File: config.mk
export PLATFORM = asap7
export DESIGN_NAME = mem_request_unit
export DESIGN_NICKNAME = d
export VERILOG_FILES = /design/src/rtl/cpu_types_pkg.sv /design/src/rtl/mem_request_unit_sat_counter.sv /design/src/rtl/mem_request_unit.sv
export SDC_FILE = /design/constraint.sdc
export NUM_CORES = 1
export LEC_CHECK = 0
export BUFFER_PORTS_ARGS = -buffer_cell BUFx2_ASAP7_75t_R
export CAP_MARGIN = 0
export CORE_UTILIZATION = 50
export CORNER = TC
export CTS_CLUSTER_SIZE = 12
export DETAILED_ROUTE_END_ITERATION = 12
export PLACE_DENSITY = 0.76
export SYNTH_ARGS = -nofsm -noshare
export SYNTH_HDL_FRONTEND = slang
export SYNTH_SLANG_ARGS = --single-unit
File: constraint.sdc
# times in ps, capacitances in fF
create_clock -name CLK -period 1020 [get_ports CLK]
set_clock_uncertainty 20 [all_clocks]
set_input_delay 51 -clock CLK [delete_from_list [all_inputs] [get_ports CLK]]
set_output_delay 51 -clock CLK [all_outputs]
set_load 2 [all_outputs]
File: src/rtl/cpu_types_pkg.sv
// cpu_types_pkg: shared CPU word type and memory-request FSM state encoding
package cpu_types_pkg;
  localparam int WORD_BITS = 32;
  typedef logic [WORD_BITS-1:0] word_t;
  typedef enum logic [1:0] {IDLE, BUSY, DONE} memreq_state_t;
endpackage

File: src/rtl/mem_request_unit_sat_counter.sv
// sat_counter: saturating up-counter with clear and enable
//   i_clk, i_rst_n : clock, async active-low reset
//   i_clr          : synchronous clear, wins over enable
//   i_en           : count enable, holds at all-ones
//   o_q            : count value
module sat_counter #(
  parameter int W = 8
) (
  input  logic         i_clk,
  input  logic         i_rst_n,
  input  logic         i_clr,
  input  logic         i_en,
  output logic [W-1:0] o_q
);
  always_ff @(posedge i_clk or negedge i_rst_n)
    if (!i_rst_n) o_q <= '0;
    else if (i_clr) o_q <= '0;
    else if (i_en && !(&o_q)) o_q <= o_q + 1'b1;
endmodule

File: src/rtl/mem_request_unit.sv
// mem_request_unit: registers EX/MEM memory ops into dcache requests and holds the latch until done
//   CLK, nRST               : clock, async active-low reset
//   em_dMemREN/WEN/addr/store/halt : EX/MEM latch outputs
//   flush_req               : branch/jump flush request
//   dhit, dmemload          : dcache completion and read data
//   dmemREN/WEN/addr/store  : registered dcache request
//   ld_data                 : captured load word for MEM/WB
//   em_writeEN, em_flush    : EX/MEM latch control
//   halt, mem_err           : sticky halt and timeout flags
//   stall_cnt               : saturating count of memory-stall cycles
module mem_request_unit
  import cpu_types_pkg::*;
#(
  parameter int WORD_W  = 32,
  parameter int CNT_W   = 32,
  parameter int TIMEOUT = 1024
) (
  input  logic              CLK,
  input  logic              nRST,
  input  logic              em_dMemREN,
  input  logic              em_dMemWEN,
  input  logic [WORD_W-1:0] em_addr,
  input  logic [WORD_W-1:0] em_store,
  input  logic              em_halt,
  input  logic              flush_req,
  input  logic              dhit,
  input  logic [WORD_W-1:0] dmemload,
  output logic              dmemREN,
  output logic              dmemWEN,
  output logic [WORD_W-1:0] dmemaddr,
  output logic [WORD_W-1:0] dmemstore,
  output logic [WORD_W-1:0] ld_data,
  output logic              em_writeEN,
  output logic              em_flush,
  output logic              halt,
  output logic              mem_err,
  output logic [CNT_W-1:0]  stall_cnt
);
  localparam int WAIT_W = $clog2(TIMEOUT + 2);
  memreq_state_t r_state, w_next;
  logic r_fpend, r_halt, r_err, w_op, w_issue;
  logic [WAIT_W-1:0] w_wait;
  assign halt    = r_halt;
  assign mem_err = r_err;
  // a flush in IDLE suppresses the pending op; after halt nothing new is issued
  always_comb begin
    w_op       = em_dMemREN | em_dMemWEN;
    w_issue    = r_state == IDLE && w_op && !r_halt && !flush_req;
    em_writeEN = (r_state == IDLE && !w_op) || r_state == DONE;
    em_flush   = (flush_req && r_state != BUSY) || (r_state == DONE && r_fpend);
    w_next     = w_issue ? BUSY : r_state == BUSY ? (dhit ? DONE : BUSY) : IDLE;
  end
  always_ff @(posedge CLK or negedge nRST)
    if (!nRST) begin
      r_state   <= IDLE;
      r_fpend   <= 1'b0;
      r_halt    <= 1'b0;
      r_err     <= 1'b0;
      dmemREN   <= 1'b0;
      dmemWEN   <= 1'b0;
      dmemaddr  <= '0;
      dmemstore <= '0;
      ld_data   <= '0;
    end else begin
      r_state <= w_next;
      r_fpend <= r_state == BUSY && (r_fpend || flush_req);
      r_halt  <= r_halt || (em_halt && em_writeEN);
      r_err   <= r_err || (TIMEOUT != 0 && r_state == BUSY && int'(w_wait) + 1 == TIMEOUT);
      if (w_issue) begin
        dmemREN   <= em_dMemREN;
        dmemWEN   <= !em_dMemREN;
        dmemaddr  <= em_addr;
        dmemstore <= em_store;
      end else if (r_state == BUSY && dhit) begin
        dmemREN <= 1'b0;
        dmemWEN <= 1'b0;
        if (dmemREN) ld_data <= dmemload;
      end
    end
  sat_counter #(.W(CNT_W)) u_stall (
    .i_clk(CLK), .i_rst_n(nRST), .i_clr(1'b0),
    .i_en(!em_writeEN && !r_halt), .o_q(stall_cnt)
  );
  sat_counter #(.W(WAIT_W)) u_wait (
    .i_clk(CLK), .i_rst_n(nRST), .i_clr(w_issue),
    .i_en(r_state == BUSY), .o_q(w_wait)
  );
endmodule

==> results.tsv, run 1 <==
stage	metric	value	unit
run_status	status	finished clean	
drt	drc violations	0	
floorplanning	Core Region	193	µm²
placement	Placed Area	123	µm²
critical_path	Worst Setup Path Type	register to register	
placement	Port Buf Inserts	236	
grt	largest net degree at the start of global routing	103	
timing	relative slew slack	0.0951	
grt	gr usage total	0.107	
floorplanning	Die Y	16.0	µm
timing	Hold Fails Final Rpt	0	
worst_hold_path	Min-Delay Endpoint	dmemaddr[14]	
finish	Layout Cells excl Fill	1359	
critical_path	worst r2r dst	ld_data[6]	
pwr	total power	0.719	mW
worst_hold_path	hold depth	4	
drt	drt pass-1 iters	4	
timing	total negative setup slack	0	ps
floorplanning	I/O pin count	237	
yosys	post-synthesis sequential area ratio	0.562	
drt	drt first-iter violations	207	
timing	unrepaired setup endpoints after global routing	no	
clock_network	Clock Tree Buf Depth	2	
clock_network	Clk pin slew, worst setup/hold paths	16	ps
placement	DP Worst Slack	549	ps
finish	area delta synth->final	45.5	%
yosys	Syn Inst Count	667	
yosys	Synth Warn #	1	
critical_path	FF-to-FF Start	r_state[0]	
finish	fin util	0.743	
clock_network	TritonCTS clock tree	done	
timing	crit share post-route	0.473	
placement	post-DP HPWL	1.53	mm
drt	drt total wl	2.47	mm
pwr	Max VDD drop	2010	µV
critical_path	Worst R2R Setup Slack	538	ps
pwr	Power Dens Cells	5020	nW/µm²
finish	filler instances	918	
grt	first-pass GRT wire length	3.65	mm
floorplanning	# rows	51	
timing	slew at the pin closest to its max-slew limit	290	ps
clock_network	Root Buffer Master	BUFx4	
grt	vias in the first global route	7540	
yosys	Synth Register Bits	146	
floorplanning	Horiz. Die Dim	16.0	µm
finish	design area	143	µm²
clock_network	CTS resizes	0	
floorplanning	Die ar.	257	µm²
finish	# nets final	1347	
clock_network	Worst-Skew Late Latency	83	ps
drt	via count	8457	
timing	Max Transition Viols Final	0	
critical_path	Arrival @ worst endpoint	536	ps
timing	final setup vio count	0	
drt	post-DR wirelength/cell	1.82	µm
timing	Max Freq	2070	MHz
critical_path	crit path launch type	register	
worst_hold_path	HP Class	input port to register	
critical_path	CP endpoint kind	register	
run	max_cap viols	0	
critical_path	worst r2r path cells	4	
pwr	Pleak	107	nW
drt	post-route ant nets	0	
floorplanning	Initial Utilization	0.511	
timing	Final min period	482	ps
placement	GPL Wtd Cong	0.568	
clock_network	CTS buffer count	17	
grt	total congestion overflow	0	
critical_path	Crit Path Max Fanout	36	
drt	DR vias/cell	6.22	
timing	hold slack	4.19	ps
clock_network	H-tree Lvls	4	
yosys	Avg Synthesized Cell Area	0.148	µm²
finish	diodes inserted	0	
critical_path	Worst Path Required	1074	ps
worst_hold_path	hold_sp	em_addr[14]	
yosys	distinct cell type count after synthesis	29	
finish	layout cell share with drive strength beyond 1	0.498	
timing	setup slack after layout	538	ps
placement	Cells after DPL	1125	
clock_network	clock sinks	146	
yosys	Mapped Area	98.4	µm²
==> layout make-up <==
class	count	area [µm²]	share of cell area
Sequential cell	146	55.3	0.387
Multi-Input combinational cell	347	34.5	0.241
Clock buffer	23	4.51	0.0315
Inverter	145	6.34	0.0443
Clock inverter	9	0.816	0.00570
Tie cell	146	6.39	0.0446
Tap cell	102	2.97	0.0208
Timing Repair Buffer	441	32.2	0.225
==> layer usage <==
layer  up-vias  global-route usage  share of wire  wire length, µm
M5           0              0.0315          0.044              108
M1        3130                   -              -                -
M6           0                   0              0                0
M2        4488               0.247           0.35              860
M4         125              0.0479           0.13              315
M7           -                   0              0                0
M3         714               0.205           0.48             1190
==> power breakdown <==
part | switching, mW | internal [mW] | total (mW)
Sequential | 0.0256 | 0.247 | 0.273
Combinational | 0.142 | 0.141 | 0.282
Clock | 0.0688 | 0.0949 | 0.164
==> synth_stat cells, drive strengths merged <==
master	instances	share of area
OAI21	7	0.0083
DFFASRHQN	146	0.56
OR5	14	0.017
NOR3	4	0.0079
NAND2	5	0.0044
AND5	3	0.0036
OA21	44	0.046
AO22	2	0.0027
AND3	7	0.0062
NAND3	1	0.0016
XNOR2	20	0.033
XOR2	2	0.0033
OR2	10	0.0089
AO21	102	0.091
OR4	15	0.016
AND4	6	0.0062
TIEHI	1	0.00044
INV	145	0.064
AOI21	6	0.0071
OA211	1	0.0012
OR3	14	0.012
NOR2	8	0.0071
AND2	75	0.067
OA31	1	0.0022
BUF	28	0.022
==> placed cells by master, fill, tap and decap left out, types with 7 or more instances in the layout <==
master,synthesis,routed
OR2x2,10,10
OR5x1,14,14
AO21x1,102,102
OAI21x1,7,7
BUFx2,26,437
DFFASRHQNx1,146,146
TIEHIx1,1,146
AND3x1,7,7
OR4x1,15,15
BUFx10,0,19
NOR2x1,8,8
XNOR2x2,19,19
OA21x2,44,44
AND2x2,75,75
OR3x1,14,14
INVx1,145,145
==> worst max-delay path: stages, from the launching register on <==
cell and delay (ps):
DFFASRHQNx1 77, INVx1 30, AND3x1 132, NAND2x1 147, OA21x2 58
==> worst max path at each step <==
stage / from / end / slack (ps) / cells after the start
floorplan: u_stall.o_q[0] / u_stall.o_q[29] / 664 / 6
global placement: r_state[0] / ld_data[13] / 551 / 4
detailed placement: r_state[0] / ld_data[11] / 549 / 4
CTS: r_state[0] / ld_data[4] / 547 / 4
global route: r_state[0] / ld_data[6] / 523 / 4
finish: r_state[0] / ld_data[6] / 538 / 4
==> sequential cells by signal, indices dropped and copies added (netlist names) <==
name	cells
dmemREN	1
dmemWEN	1
dmemaddr	32
dmemstore	32
halt	1
ld_data	32
mem_err	1
r_fpend	1
r_state	2
u_stall.o_q	32
u_wait.o_q	11
==> logic make-up (layout without fill, tap and decap cells) <==
group / after synthesis / in the layout / synth area share
AOI/OAI and AO/OA: 163 / 163 / 0.158
xor gates and xnor gates: 22 / 22 / 0.0360
buffers and inverters: 173 / 618 / 0.0861
DFF: 146 / 146 / 0.562
other: 1 / 146 / 0.000445
and+or+nand+nor: 162 / 162 / 0.157
==> timing repair <==
item	in CTS	in global routing
setup endpoints to repair	0	0
setup buffers	0	0
hold buffers	155	47
endpoints found under the hold margin	127	46
Power figures use the tool's default switching activity.
==> run 2: changes to the inputs <==
clock period = 458 ps   (was 1020 ps; I/O delays follow)
==> run 2 against run 1 <==
Against the previous run: maximum frequency is 22% higher; worst setup slack lost 480 ps; cell area grew 7.5%; largest power group unchanged; critical endpoint is now u_stall.o_q[11]; non-clock buffer count is 150 higher; core utilization rose by 5.6 points; via count is 8.9% higher; clock power rose by 100%; sequential power rose by 120%; hold slack better by 2.1 ps.
==> results.tsv, run 2 (synthesis gave the netlist of run 1 again) <==
stage	metric	value	unit	change
finish	most frequent cells in the layout	BUFx2 (584), DFFASRHQNx1 (146), TIEHIx1 (146)		was BUFx2 (437), DFFASRHQNx1 (146), TIEHIx1 (146)
critical_path	Worst Path Required	507	ps	was 1074 ps
drt	drt first-iter violations	231		was 207
clock_network	Clk pin slew, worst setup/hold paths	17	ps	was 16 ps
worst_hold_path	HP Class	input port to register		unchanged
pwr	Power Dens Cells	10700	nW/µm²	was 5020 nW/µm²
pwr	Max VDD drop	3760	µV	was 2010 µV
timing	Max Freq	2530	MHz	was 2070 MHz
timing	setup slack after layout	62.9	ps	was 538 ps
finish	diodes inserted	0		unchanged
finish	fin util	0.799		was 0.743
floorplanning	Die ar.	257	µm²	unchanged
drt	DR vias/cell	6.10		was 6.22
timing	total negative setup slack	0	ps	unchanged
finish	design area	154	µm²	was 143 µm²
drt	via count	9209		was 8,457
drt	drt pass-1 iters	3		was 4
clock_network	Worst-Skew Late Latency	84	ps	was 83 ps
run	max_cap viols	0		unchanged
floorplanning	Die Y	16.0	µm	unchanged
clock_network	CTS buffer count	17		unchanged
pwr	total power	1.64	mW	was 0.719 mW
grt	first-pass GRT wire length	3.96	mm	was 3.65 mm
timing	relative slew slack	0.484		was 0.0951
timing	final setup vio count	0		unchanged
finish	most common cell after layout, fill and taps aside	BUFx2		unchanged
clock_network	# Post-CTS Setup Buffers	0		unchanged
timing	slew at the pin closest to its max-slew limit	165	ps	was 290 ps
drt	drc violations	0		unchanged
grt	vias in the first global route	8101		was 7,540
timing	crit share post-route	0.863		was 0.473
clock_network	CTS Hold Buffers Added	233		was 155
critical_path	crit path launch type	register		unchanged
critical_path	highest-delay cell along the critical path	OR5x1		was NAND2x1
placement	Port Buf Inserts	236		unchanged
critical_path	CP endpoint kind	register		unchanged
critical_path	Arrival @ worst endpoint	444	ps	was 536 ps
clock_network	Clock Tree Buf Depth	2		unchanged
critical_path	Crit Path Max Fanout	17		was 36
clock_network	TritonCTS clock tree	done		unchanged
critical_path	Worst Setup Path Type	register to register		unchanged
critical_path	most frequent CP cell	OR5x1		
drt	drt total wl	2.76	mm	was 2.47 mm
floorplanning	Horiz. Die Dim	16.0	µm	unchanged
critical_path	Worst R2R Setup Slack	63	ps	was 538 ps
critical_path	Critical Path, Cell by Cell	OR5x1 -> OR5x1 -> NOR3x2 -> NOR3x1 -> XNOR2x2		was INVx1 -> AND3x1 -> NAND2x1 -> OA21x2
grt	gr usage total	0.118		was 0.107
floorplanning	Initial Utilization	0.511		unchanged
critical_path	Max stage delay on crit path	83	ps	was 147 ps
run_status	status	finished clean		unchanged
drt	post-route ant nets	0		unchanged
drt	post-DR wirelength/cell	1.83	µm	was 1.82 µm
clock_network	H-tree Lvls	4		unchanged
grt	total congestion overflow	0		unchanged
finish	filler instances	842		was 918
timing	unrepaired setup endpoints after global routing	no		unchanged
placement	post-DP HPWL	1.54	mm	was 1.53 mm
floorplanning	# rows	51		unchanged
clock_network	Root Buffer Master	BUFx4		unchanged
clock_network	clock sinks	146		unchanged
finish	layout cell share with drive strength beyond 1	0.552		was 0.498
placement	GPL Wtd Cong	0.554		was 0.568
floorplanning	Core Region	193	µm²	unchanged
pwr	Pleak	121	nW	was 107 nW
placement	DP Worst Slack	67.3	ps	was 549 ps
finish	area delta synth->final	56.3	%	was 45.5%
timing	Final min period	395	ps	was 482 ps
finish	# nets final	1497		was 1,347
floorplanning	I/O pin count	237		unchanged
timing	Hold Fails Final Rpt	0		unchanged
grt	largest net degree at the start of global routing	71		was 103
placement	Placed Area	124	µm²	was 123 µm²
timing	Max Transition Viols Final	0		unchanged
-- run 2: changes by cell type in the layout (fill, tap and decap cells not counted), sizes merged --
cell  previous run  this run
INV            154       156
BUF            464       612
-- run 2: cell type report --
cell class,count,area [µm²],share of cell area
well taps,102,2.97,0.0193
tie cells,146,6.39,0.0415
repair buffers,591,43.5,0.283
clock inverters,11,0.991,0.00644
flip-flops and latches,146,55.3,0.360
clock buffers,21,3.76,0.0245
multi-input cells,347,34.5,0.225
inverters,145,6.34,0.0412
-- run 2: per-stage QoR --
step / cells / hold slack (ps)
2_1_floorplan: 812 / -18.3
3_3_place_gp: 1130 / 21.8
3_5_place_dp: 1130 / 22.8
4_1_cts: 1395 / -45.5
5_1_grt: 1509 / 2.31
6_report: 1509 / 6.27
-- run 2: final timing paths --
| path | endpoint | cells after the start | start |
|---|---|---|---|
| min reg2reg | mem_err | 1 | mem_err |
| min | dmemstore[30] | 6 | em_store[30] |
| max in group asynchronous | u_stall.o_q[5] | 7 | nRST |
| max reg2reg | u_stall.o_q[11] | 5 | u_stall.o_q[0] |
| max | u_stall.o_q[11] | 5 | u_stall.o_q[0] |
| min in group asynchronous | u_stall.o_q[17] | 6 | nRST |
-- run 2: routing by layer --
layer / wire [µm] / GRT usage / vias to the layer above
M7: 0 / 0 / -
M2: 859 / 0.256 / 4836
M3: 1410 / 0.233 / 816
M6: 0 / 0 / 0
M5: 106 / 0.0364 / 0
M1: - / - / 3430
M4: 381 / 0.0540 / 127
-- run 2: critical path, delay by kind of cell, from the launching register on --
| family | cells | cell delay [ps] |
|---|---|---|
| and+or+nand+nor | 4 | 240 |
| DFF | 1 | 78 |
| xor gates and xnor gates | 1 | 38 |
-- run 2: power by group --
group,total (mW),leakage [nW],switching (mW),internal (mW)
clock network,0.333,6.65,0.155,0.178
registers,0.608,24.8,0.0578,0.550
logic,0.701,90.0,0.343,0.358
total,1.64,121,0.556,1.09
